===== config.mk =====
export PLATFORM = ihp-sg13g2
export DESIGN_NAME = vmips_pc_seq
export DESIGN_NICKNAME = d
export VERILOG_FILES = /design/src/rtl/vmips_pc_seq.sv
export SDC_FILE = /design/constraint.sdc
export NUM_CORES = 1
export LEC_CHECK = 0
export BUFFER_PORTS_ARGS = -buffer_cell sg13g2_buf_2
export CORE_UTILIZATION = 57
export CTS_BUF_LIST = sg13g2_buf_4
export DETAILED_ROUTE_END_ITERATION = 6
export HOLD_SLACK_MARGIN = 0.1
export PLACE_DENSITY = 0.84
export RECOVER_POWER = 50
export SYNTH_ARGS = -nofsm -noshare
export SYNTH_HDL_FRONTEND = slang
export SYNTH_SLANG_ARGS = --single-unit
export TNS_END_PERCENT = 1

===== constraint.sdc =====
create_clock -name clk -period 1.9 [get_ports clk]
set_input_delay 0.19 -clock clk [delete_from_list [all_inputs] [get_ports clk]]
set_output_delay 0.19 -clock clk [all_outputs]
set_load 0.01 [all_outputs]

===== src/rtl/vmips_pc_seq.sv =====
// Program-counter sequencer: IDLE/RUN/HALT control, branch redirect, stall hold
// and a single-level zero-overhead hardware loop.
module vmips_pc_seq #(
  parameter int                  ADDR_W   = 32,
  parameter int                  STEP     = 4,
  parameter int                  CNT_W    = 8,
  parameter logic [ADDR_W-1:0]   RESET_PC = {ADDR_W{1'b0}}
) (
  input  logic              clk,
  input  logic              rst,
  input  logic              start,
  input  logic              stall,
  input  logic              br_taken,
  input  logic [ADDR_W-1:0] br_target,
  input  logic              loop_set,
  input  logic [ADDR_W-1:0] loop_end,
  input  logic [CNT_W-1:0]  loop_count,
  input  logic              halt_req,
  output logic [ADDR_W-1:0] PC,
  output logic [ADDR_W-1:0] nPC,
  output logic              valid,
  output logic              loop_active,
  output logic [CNT_W-1:0]  loop_left,
  output logic              loop_err
);

  localparam logic [ADDR_W-1:0] STEP_V = ADDR_W'(STEP);
  localparam logic [CNT_W-1:0]  CNT_ONE  = {{(CNT_W-1){1'b0}}, 1'b1};
  localparam logic [CNT_W-1:0]  CNT_ZERO = {CNT_W{1'b0}};

  typedef enum logic [1:0] {
    IDLE = 2'd0,
    RUN  = 2'd1,
    HALT = 2'd2
  } state_t;

  state_t            state;
  logic [ADDR_W-1:0] loop_begin;
  logic [ADDR_W-1:0] loop_last;
  logic [ADDR_W-1:0] seq_pc;
  logic              at_end;
  logic              loop_back;

  assign seq_pc    = PC + STEP_V;
  assign at_end    = loop_active && (PC == loop_last) && !br_taken;
  assign loop_back = at_end && (loop_left > CNT_ONE);

  // Next fetch address; frozen outside RUN so nPC mirrors PC there.
  always_comb begin
    nPC = PC;
    if (state == RUN) begin
      if (br_taken) begin
        nPC = br_target;
      end else if (loop_back) begin
        nPC = loop_begin;
      end else begin
        nPC = seq_pc;
      end
    end else begin
      nPC = PC;
    end
  end

  // Control FSM, PC register and loop bookkeeping.
  always_ff @(posedge clk) begin
    if (rst) begin
      state       <= IDLE;
      PC          <= RESET_PC;
      valid       <= 1'b0;
      loop_active <= 1'b0;
      loop_left   <= CNT_ZERO;
      loop_err    <= 1'b0;
      loop_begin  <= {ADDR_W{1'b0}};
      loop_last   <= {ADDR_W{1'b0}};
    end else begin
      case (state)
        IDLE: begin
          if (start) begin
            state <= RUN;
            valid <= 1'b1;
          end
        end
        RUN: begin
          if (halt_req) begin
            state       <= HALT;
            valid       <= 1'b0;
            loop_active <= 1'b0;
          end else if (!stall) begin
            PC <= nPC;
            // Final pass through the body falls through and disarms the loop.
            if (loop_back) begin
              loop_left <= loop_left - CNT_ONE;
            end else if (at_end) begin
              loop_left   <= CNT_ZERO;
              loop_active <= 1'b0;
            end
            if (loop_set) begin
              if (loop_active) begin
                loop_err <= 1'b1;
              end else begin
                loop_begin  <= seq_pc;
                loop_last   <= loop_end;
                loop_left   <= (loop_count == CNT_ZERO) ? CNT_ONE : loop_count;
                loop_active <= 1'b1;
              end
            end
          end
        end
        HALT: begin
          valid <= 1'b0;
        end
        default: begin
          state <= IDLE;
          valid <= 1'b0;
        end
      endcase
    end
  end

endmodule


After elaboration in Yosys (flattened, before gate mapping)
Cells that the tools add are included.
W data, S select, Z words.
{"block": "totals", "register_bits": 109, "output_inout_bits": 75, "input_bits": 79, "elab_cells": 53}
{"block": "op_classes", "n_mux": 20, "n_eq_ne": 6, "bitwise": 4, "magnitude_cmp": 1, "reduce_logical": 12, "add_sub_neg": 2}
{"operator": "$mux W32", "count": 3}
{"operator": "$mux W8", "count": 5}
{"operator": "$add A32 B3 Y32 const B", "count": 1}
{"operator": "$eq A32 B32 Y1", "count": 1}
{"operator": "$reduce_and A5 Y1", "count": 2}
{"operator": "$gt A8 B1 Y1 const B", "count": 1}
{"operator": "$logic_not A8 Y1", "count": 1}
{"operator": "$mux W1", "count": 8}
{"operator": "$sub A8 B1 Y8 const B", "count": 1}
{"operator": "$pmux W2 S3", "count": 1}
{"operator": "$reduce_and A3 Y1", "count": 2}
{"operator": "$mux W2", "count": 2}
{"operator": "$ne A2 B2 Y1 const B", "count": 2}
{"operator": "$not A1 Y1", "count": 4}
{"operator": "$reduce_and A2 Y1", "count": 2}
{"operator": "$logic_and A1 B1 Y1", "count": 3}
{"operator": "$eq A2 B1 Y1 const B", "count": 1}
{"operator": "$eq A2 B2 Y1 const B", "count": 1}
{"operator": "$logic_not A2 Y1", "count": 1}
{"operator": "$ne A2 B1 Y1 const B", "count": 1}
{"operator": "$pmux W1 S2", "count": 1}
{"operator": "$logic_not A1 Y1", "count": 1}

Depth between registers and ports, before layout
Gate-level depths: netlist of run 1.
{"block": "depth", "depth_word": 9, "depth_mapped": 11, "mapped_depth_nobuf": 7}

Least setup slack after synthesis of run 1
No wires, ideal clock.
{"block": "synth_timing", "kind": "reg-to-output", "startpoint": "reg PC[15]", "endpoint": "out nPC[22]", "required_ns": 1.710, "path_slack_ns": 0.203, "stages_incl_launch_ff": 12, "path_buffers": 4, "arrival_ns": 1.507, "cell_sequence": "dfrbpq_1 > buf_8 > xor2_1 > nor4_1 > nand4_1 > buf_4 > or4_1 > buf_4 > buf_8 > mux2_1 > a21oi_2 > o21ai_1"}
{"block": "synth_via", "elab_chain_cells": 7}
{"item": "from (decl)", "line": "19", "text": "output logic [ADDR_W-1:0] PC,"}
{"item": "from (signal assigned)", "line": "89", "text": "PC <= nPC;"}
{"item": "branches (longest 4 deep; another with $add A32 B3 Y32)"}
{"item": "$mux W32 *", "line": "54", "text": "end else if (loop_back) begin"}
{"item": "$mux W32 *", "line": "52", "text": "if (br_taken) begin"}
{"item": "$mux W32 *", "line": "51", "text": "if (state == RUN) begin"}
{"item": "to (decl)", "line": "20", "text": "output logic [ADDR_W-1:0] nPC,"}
Every way passes the cells marked *.

Worst setup path in the final report of run 1
{"block": "layout_timing", "startpoint": "reg PC[7]", "endpoint": "out nPC[12]"}
The elaborated chain is that of the path after synthesis.

==> out/results.ini, run 1 <==
[status]
status = finished with violations
violations = max-fanout violations, negative setup slack

[final_layout]
layout.nets = 1311
diodes = 0
drive_gt1_share_pct = 15.7
stdcell_count = 1233
fillCellCount = 936
syn_to_final_growth_pct = 28.2
final_core_util_pct = 75.6
postLayoutCellArea_sq_mm = 0.0160

[synth]
synth_cell_types = 35
netlist_area_sq_mm = 0.0125
yosysWarnings = 1
post-synth-top-count-cell = nand2_1
synth_common_cells = nand2_1, dfrbpq_1, a21oi_1, o21ai_1, nor2_1
yosysTopAreaCellShare_pct = 42.8
avgSynthCellArea_sq_um = 15.0
syn_inst = 830
ys_top_cells_by_area = dfrbpq_1, nand2_1, a21oi_1, o21ai_1, xor2_1
synth_ff_type = dfrbpq_1
synth_seq_cells = 109
synth_area_leader_cell = dfrbpq_1
seq_area_frac_synth_pct = 42.8

[floorplanning]
die_w_microns = 183
taps = 0
ios = 154
dieHeight_microns = 183
core_area_sq_mm = 0.0212
fp-row-count = 38
dieArea_sq_mm = 0.0335
initial_core_util_pct = 59.0

[sta]
min_period_ns = 2.10
hold_viol = 0
worst_pin_slew_ns = 0.386
finalMaxSlewViolations = 0
drv_fanout = 1
fin_skew_ns = 0.00994
fmax_ghz = 0.475
setup_viol = 39
finalCritPeriodShare_pct = 111
setup_slack_ns = -0.205
slew_headroom_pct = 84.6
rsz0062_at_grt = true

[clocking]
cts_max_path_buffers = 2
clk_latency_ns = 0.30
htree_levels = 4
root_buffer = buf_4
cts_made_buffers = 17
clk_transition_reported_paths_ns = 0.06
cts_tree = done
cts.sinks = 109

[power]
pwr-share-clk_pct = 17.9
power_switching_mw = 0.860
total_power_mw = 4.62
swShare_pct = 18.6
pwr-share-seq_pct = 69.1
combPwrFrac_pct = 13.0
leakage_nw = 421
cellPowerDensity_mw_per_mm2 = 289
ir_worst_vdd_v = 0.00574
p_int_mw = 3.76

[setup_path]
worstSetupPathType = flop to primary output
arrival_ns = 1.91
end_kind = primary output
cp_max_fo = 8
r2r_cells = 18
cp-start-kind = flop
cp.required_ns = 1.71

[place]
dpl-instance-area_sq_mm = 0.0148
portBuffers = 153
placedCellCount = 1140
dp.final_hpwl_microns = 24600
gp_congestion = 0.540

[route]
drtIter0Drc = 567
first_pass_iters = 5
viasPerCell = 5.88
ant_nets = 0
route.detailed.drc = 0
routed_wl_microns = 32200
num_vias = 7255
wire_per_inst_microns = 26.1

[global_routing]
grt_max_degree = 17
grt_first_pass_wirelength_microns = 48600
grt_pass1_vias = 7098
track_usage_pct = 12.7
antenna_found_initial = 0
grt.overflow.total = 0

[worst_hold_path]
hold_class = primary input to flop
hold_depth = 3

[run]
cap_violations = 0

-- per-layer routing --
layer	wire length, microns	global-route usage [%]
Metal5	61	0
Metal4	1870	0.509
Metal3	14100	19.4
Metal2	16200	32.1
-- registers in the layout, summed over array words and instances, names as in the netlist --
signal / flops
loop_begin: 32
loop_active: 1
loop_last: 32
PC: 32
loop_left: 8
valid: 1
loop_err: 1
state: 2
-- power groups by stage --
stage               logic (mW)  clock network (mW)  registers [mW]
floorplan                0.306                   0            3.23
global placement         0.500                   0            3.24
detailed placement       0.507                   0            3.24
CTS                      0.574               0.830            3.19
global route             0.652               0.912            3.19
finish                   0.601               0.827            3.20
-- worst paths after layout --
check	start	to	slack, ns
worst min register to register	loop_err	loop_err	0.30
worst max register to register	PC[7]	loop_left[6]	-0.19
worst min-delay path	br_target[28]	PC[28]	0.13
worst max-delay path	PC[7]	nPC[12]	-0.20
-- critical path, stage by stage, from the launching register on --
cell      delay [ns]
dfrbpq_2        0.22
xor2_1          0.12
nor4_2          0.20
nand3_1         0.15
or4_1           0.24
buf_8           0.11
buf_16          0.08
mux2_1          0.14
o21ai_1         0.08
o21ai_1         0.14
buf_2           0.13
-- per-stage QoR --
stage | setup slack [ns] | hold slack [ns] | TNS, ns
final | -0.205 | 0.127 | -6.01
after global routing | -0.332 | 0.103 | -10.98
after CTS | -0.158 | 0.104 | -4.21
after detailed placement | 0.0826 | 0.289 | 0
after global placement | 0.0750 | 0.282 | 0
after floorplan | 0.203 | 0.279 | 0
-- area by class of cell --
class	count	area [sq um]	area share (%)
Timing Repair Buffer	357	3290	20.5
Clock inverter	3	16.3	0.102
Sequential cell	109	5370	33.5
Inverter	26	142	0.885
Multi-Input combinational cell	612	6150	38.4
Tie cell	109	791	4.94
Clock buffer	17	247	1.54
-- what timing repair did --
action | CTS | global route
hold endpoints to repair | 39 | 0
endpoints found under the setup margin | 32 | 40
pin swaps | 18 | 19
gates resized for setup | 21 | 18
setup buffers | 24 | 12
hold buffers | 37 | 0
-- cells in the final DEF (no fill, tap or decap), drive strengths merged, types with 16 or more instances in the layout --
| cell | count |
|---|---|
| tiehi | 109 |
| dlygate4sd3 | 37 |
| a21oi | 90 |
| dfrbpq | 109 |
| nor3 | 47 |
| xor2 | 39 |
| mux2 | 28 |
| xnor2 | 23 |
| nand2b | 26 |
| nor4 | 16 |
| buf | 337 |
| nor2 | 68 |
| nand2 | 117 |
| inv | 29 |
| o21ai | 71 |
-- cell families (layout without fill, tap and decap cells) --
group           count (synthesis)  after routing  synth area share (%)
simple gates                  333            333                  22.9
compound gates                189            189                  14.7
flops                         109            109                  42.8
buf+inv                       108            403                  8.30
xor+xnor                       62             62                  7.21
mux                            28             28                  4.07
other cells                     1            109                0.0581
Note: power is estimated with default switching activity, not from simulation.
==> inputs of run 2 (changes only) <==
--- a/config.mk
+++ b/config.mk
@@ -7,9 +7,9 @@
 export LEC_CHECK = 0
 export BUFFER_PORTS_ARGS = -buffer_cell sg13g2_buf_2
-export CORE_UTILIZATION = 57
+export CORE_UTILIZATION = 50
 export CTS_BUF_LIST = sg13g2_buf_4
 export DETAILED_ROUTE_END_ITERATION = 6
 export HOLD_SLACK_MARGIN = 0.1
-export PLACE_DENSITY = 0.84
+export PLACE_DENSITY = 0.75
 export RECOVER_POWER = 50
 export SYNTH_ARGS = -nofsm -noshare
==> constraint.sdc (replaced) <==
create_clock -name clk -period 1.9 [get_ports clk]
set_input_delay 0.285 -clock clk [delete_from_list [all_inputs] [get_ports clk]]
set_output_delay 0.285 -clock clk [all_outputs]
set_load 0.01 [all_outputs]
==> out/results.ini, run 2 (synthesis results as in run 1) <==
[place]
portBuffers = 153
gp_congestion = 0.567
dp.final_hpwl_microns = 25600
dpl-instance-area_sq_mm = 0.0151

[final_layout]
postLayoutCellArea_sq_mm = 0.0157
syn_to_final_growth_pct = 25.9
final_common_cell = buf_1
fillCellCount = 1303
layout_common_cells = buf_1, buf_2, nand2_1
drive_gt1_share_pct = 17.3
top_regs = PC (32), loop_begin (32), loop_last (32)
final_core_util_pct = 64.4
diodes = 0
layout.nets = 1302

[sta]
fin_skew_ns = 0.00733
setup_slack_ns = -0.289
finalCritPeriodShare_pct = 115
fmax_ghz = 0.457
finalMaxSlewViolations = 0
worst_pin_slew_ns = 0.419
hold_viol = 0
min_period_ns = 2.19
slew_headroom_pct = 83.3
drv_fanout = 1
rsz0062_at_grt = true
setup_viol = 33
hold-worst-slack_ns = 0.149

[route]
first_pass_iters = 5
drtIter0Drc = 336
routed_wl_microns = 31300
ant_nets = 0
route.detailed.drc = 0
viasPerCell = 5.63
wire_per_inst_microns = 25.5
num_vias = 6889

[clocking]
cts_tree = done
clk_latency_ns = 0.30
root_buffer = buf_4
cts.sinks = 109
htree_levels = 4
cts_max_path_buffers = 2
cts_made_buffers = 17
clk_transition_reported_paths_ns = 0.05

[setup_path]
cp_max_fo = 4
end_kind = primary output
reg2reg_to = loop_begin[22]
worstSetupPathType = flop to primary output
arrival_ns = 1.90
cp.buffers_inverters = 4
cp-start-kind = flop
critPathMostFrequentCell = buf_2
rrSetupSlack_ns = -0.24
path_depth = 11
worstPathCellList = and4_1 > nand4_1 > buf_4 > buf_2 > nor3_2 > xnor2_1 > buf_1 > mux2_1 > a21oi_2 > o21ai_1 > buf_2
r2r_start = PC[12]
slowest_delay_ns = 0.22
cp.required_ns = 1.62
r2r_cells = 19
crit_family = simple AND/OR/NAND/NOR gates
crit_slowest_cell = nand4_1

[worst_hold_path]
min_to = loop_last[0]
hold_class = primary input to flop
hold_depth = 3
hp-start = loop_end[0]

[power]
power_switching_mw = 0.845
pwr-share-clk_pct = 18.1
leakage_nw = 615
p_int_mw = 3.72
cellPowerDensity_mw_per_mm2 = 291
pwr-share-seq_pct = 69.9
ir_worst_vdd_v = 0.00498
swShare_pct = 18.5
total_power_mw = 4.57
combPwrFrac_pct = 12.0

[floorplanning]
taps = 0
initial_core_util_pct = 51.2
ios = 154
die_w_microns = 193
core_area_sq_mm = 0.0244
fp-row-count = 41
dieHeight_microns = 193
dieArea_sq_mm = 0.0373

[global_routing]
grt_pass1_vias = 7014
antenna_found_initial = 0
grt_first_pass_wirelength_microns = 47300
grt.overflow.total = 0
grt_max_degree = 17
track_usage_pct = 11.2

[status]
violations = max-fanout violations, negative setup slack
status = finished with violations

[run]
cap_violations = 0

[run 2: changes by cell type in the layout (fill, tap and decap cells not counted), sizes merged]
| cell | change |
|---|---|
| buf | +27 |
| dlygate4sd3 | -36 |
[run 2: worst max-delay path by stage]
stage	from	end
detailed placement	PC[9]	nPC[23]
global placement	PC[6]	nPC[6]
floorplan	PC[15]	nPC[22]
finish	PC[12]	nPC[22]
CTS	PC[20]	nPC[0]
global route	PC[12]	nPC[22]
[run 2: tightest hold or removal path: cells and delay by family]
family                 cells  cell delay, ns
AOI/OAI and AO/OA          1            0.05
buffers and inverters      1            0.06
and+or+nand+nor            1            0.03
[run 2: final cells by class]
cell class | count | area [sq um] | share of cell area [%]
clock buffers | 17 | 247 | 1.57
clock inverters | 3 | 16.3 | 0.104
inverters | 26 | 142 | 0.901
multi-input cells | 612 | 6220 | 39.6
flip-flops and latches | 109 | 5370 | 34.2
tie cells | 109 | 791 | 5.03
repair buffers | 348 | 2930 | 18.6
[run 2: power groups by stage]
stage	clock [mW]	combinational (mW)	sequential [mW]
2_1_floorplan	0	0.306	3.23
3_3_place_gp	0	0.522	3.23
3_5_place_dp	0	0.528	3.24
4_1_cts	0.837	0.543	3.19
5_1_grt	0.916	0.603	3.19
6_report	0.828	0.549	3.19
[run 2: metrics by stage]
stage	setup TNS (ns)	setup WS (ns)	std cells
6_report	-7.90	-0.289	1224
5_1_grt	-12.52	-0.428	1224
4_1_cts	-6.66	-0.237	1220
3_5_place_dp	-0.0892	-0.0317	1180
3_3_place_gp	0	0.0282	1180
2_1_floorplan	0	0.108	938
[run 2: what timing repair did]
action,in CTS,in global routing
endpoints found under the setup margin,33,35
pin swaps,12,19
hold endpoints to repair,0,1
hold buffers,0,1
resized for setup,39,16
setup buffers,20,4
[run 2: routing by layer]
layer   vias to the layer above  GRT usage (%)  wire length, microns
Metal2                     3098           26.8                 15600
Metal3                      203           18.8                 14400
Metal1                     3584              -                     -
Metal5                        -              0                    35
Metal4                        4          0.120                  1200
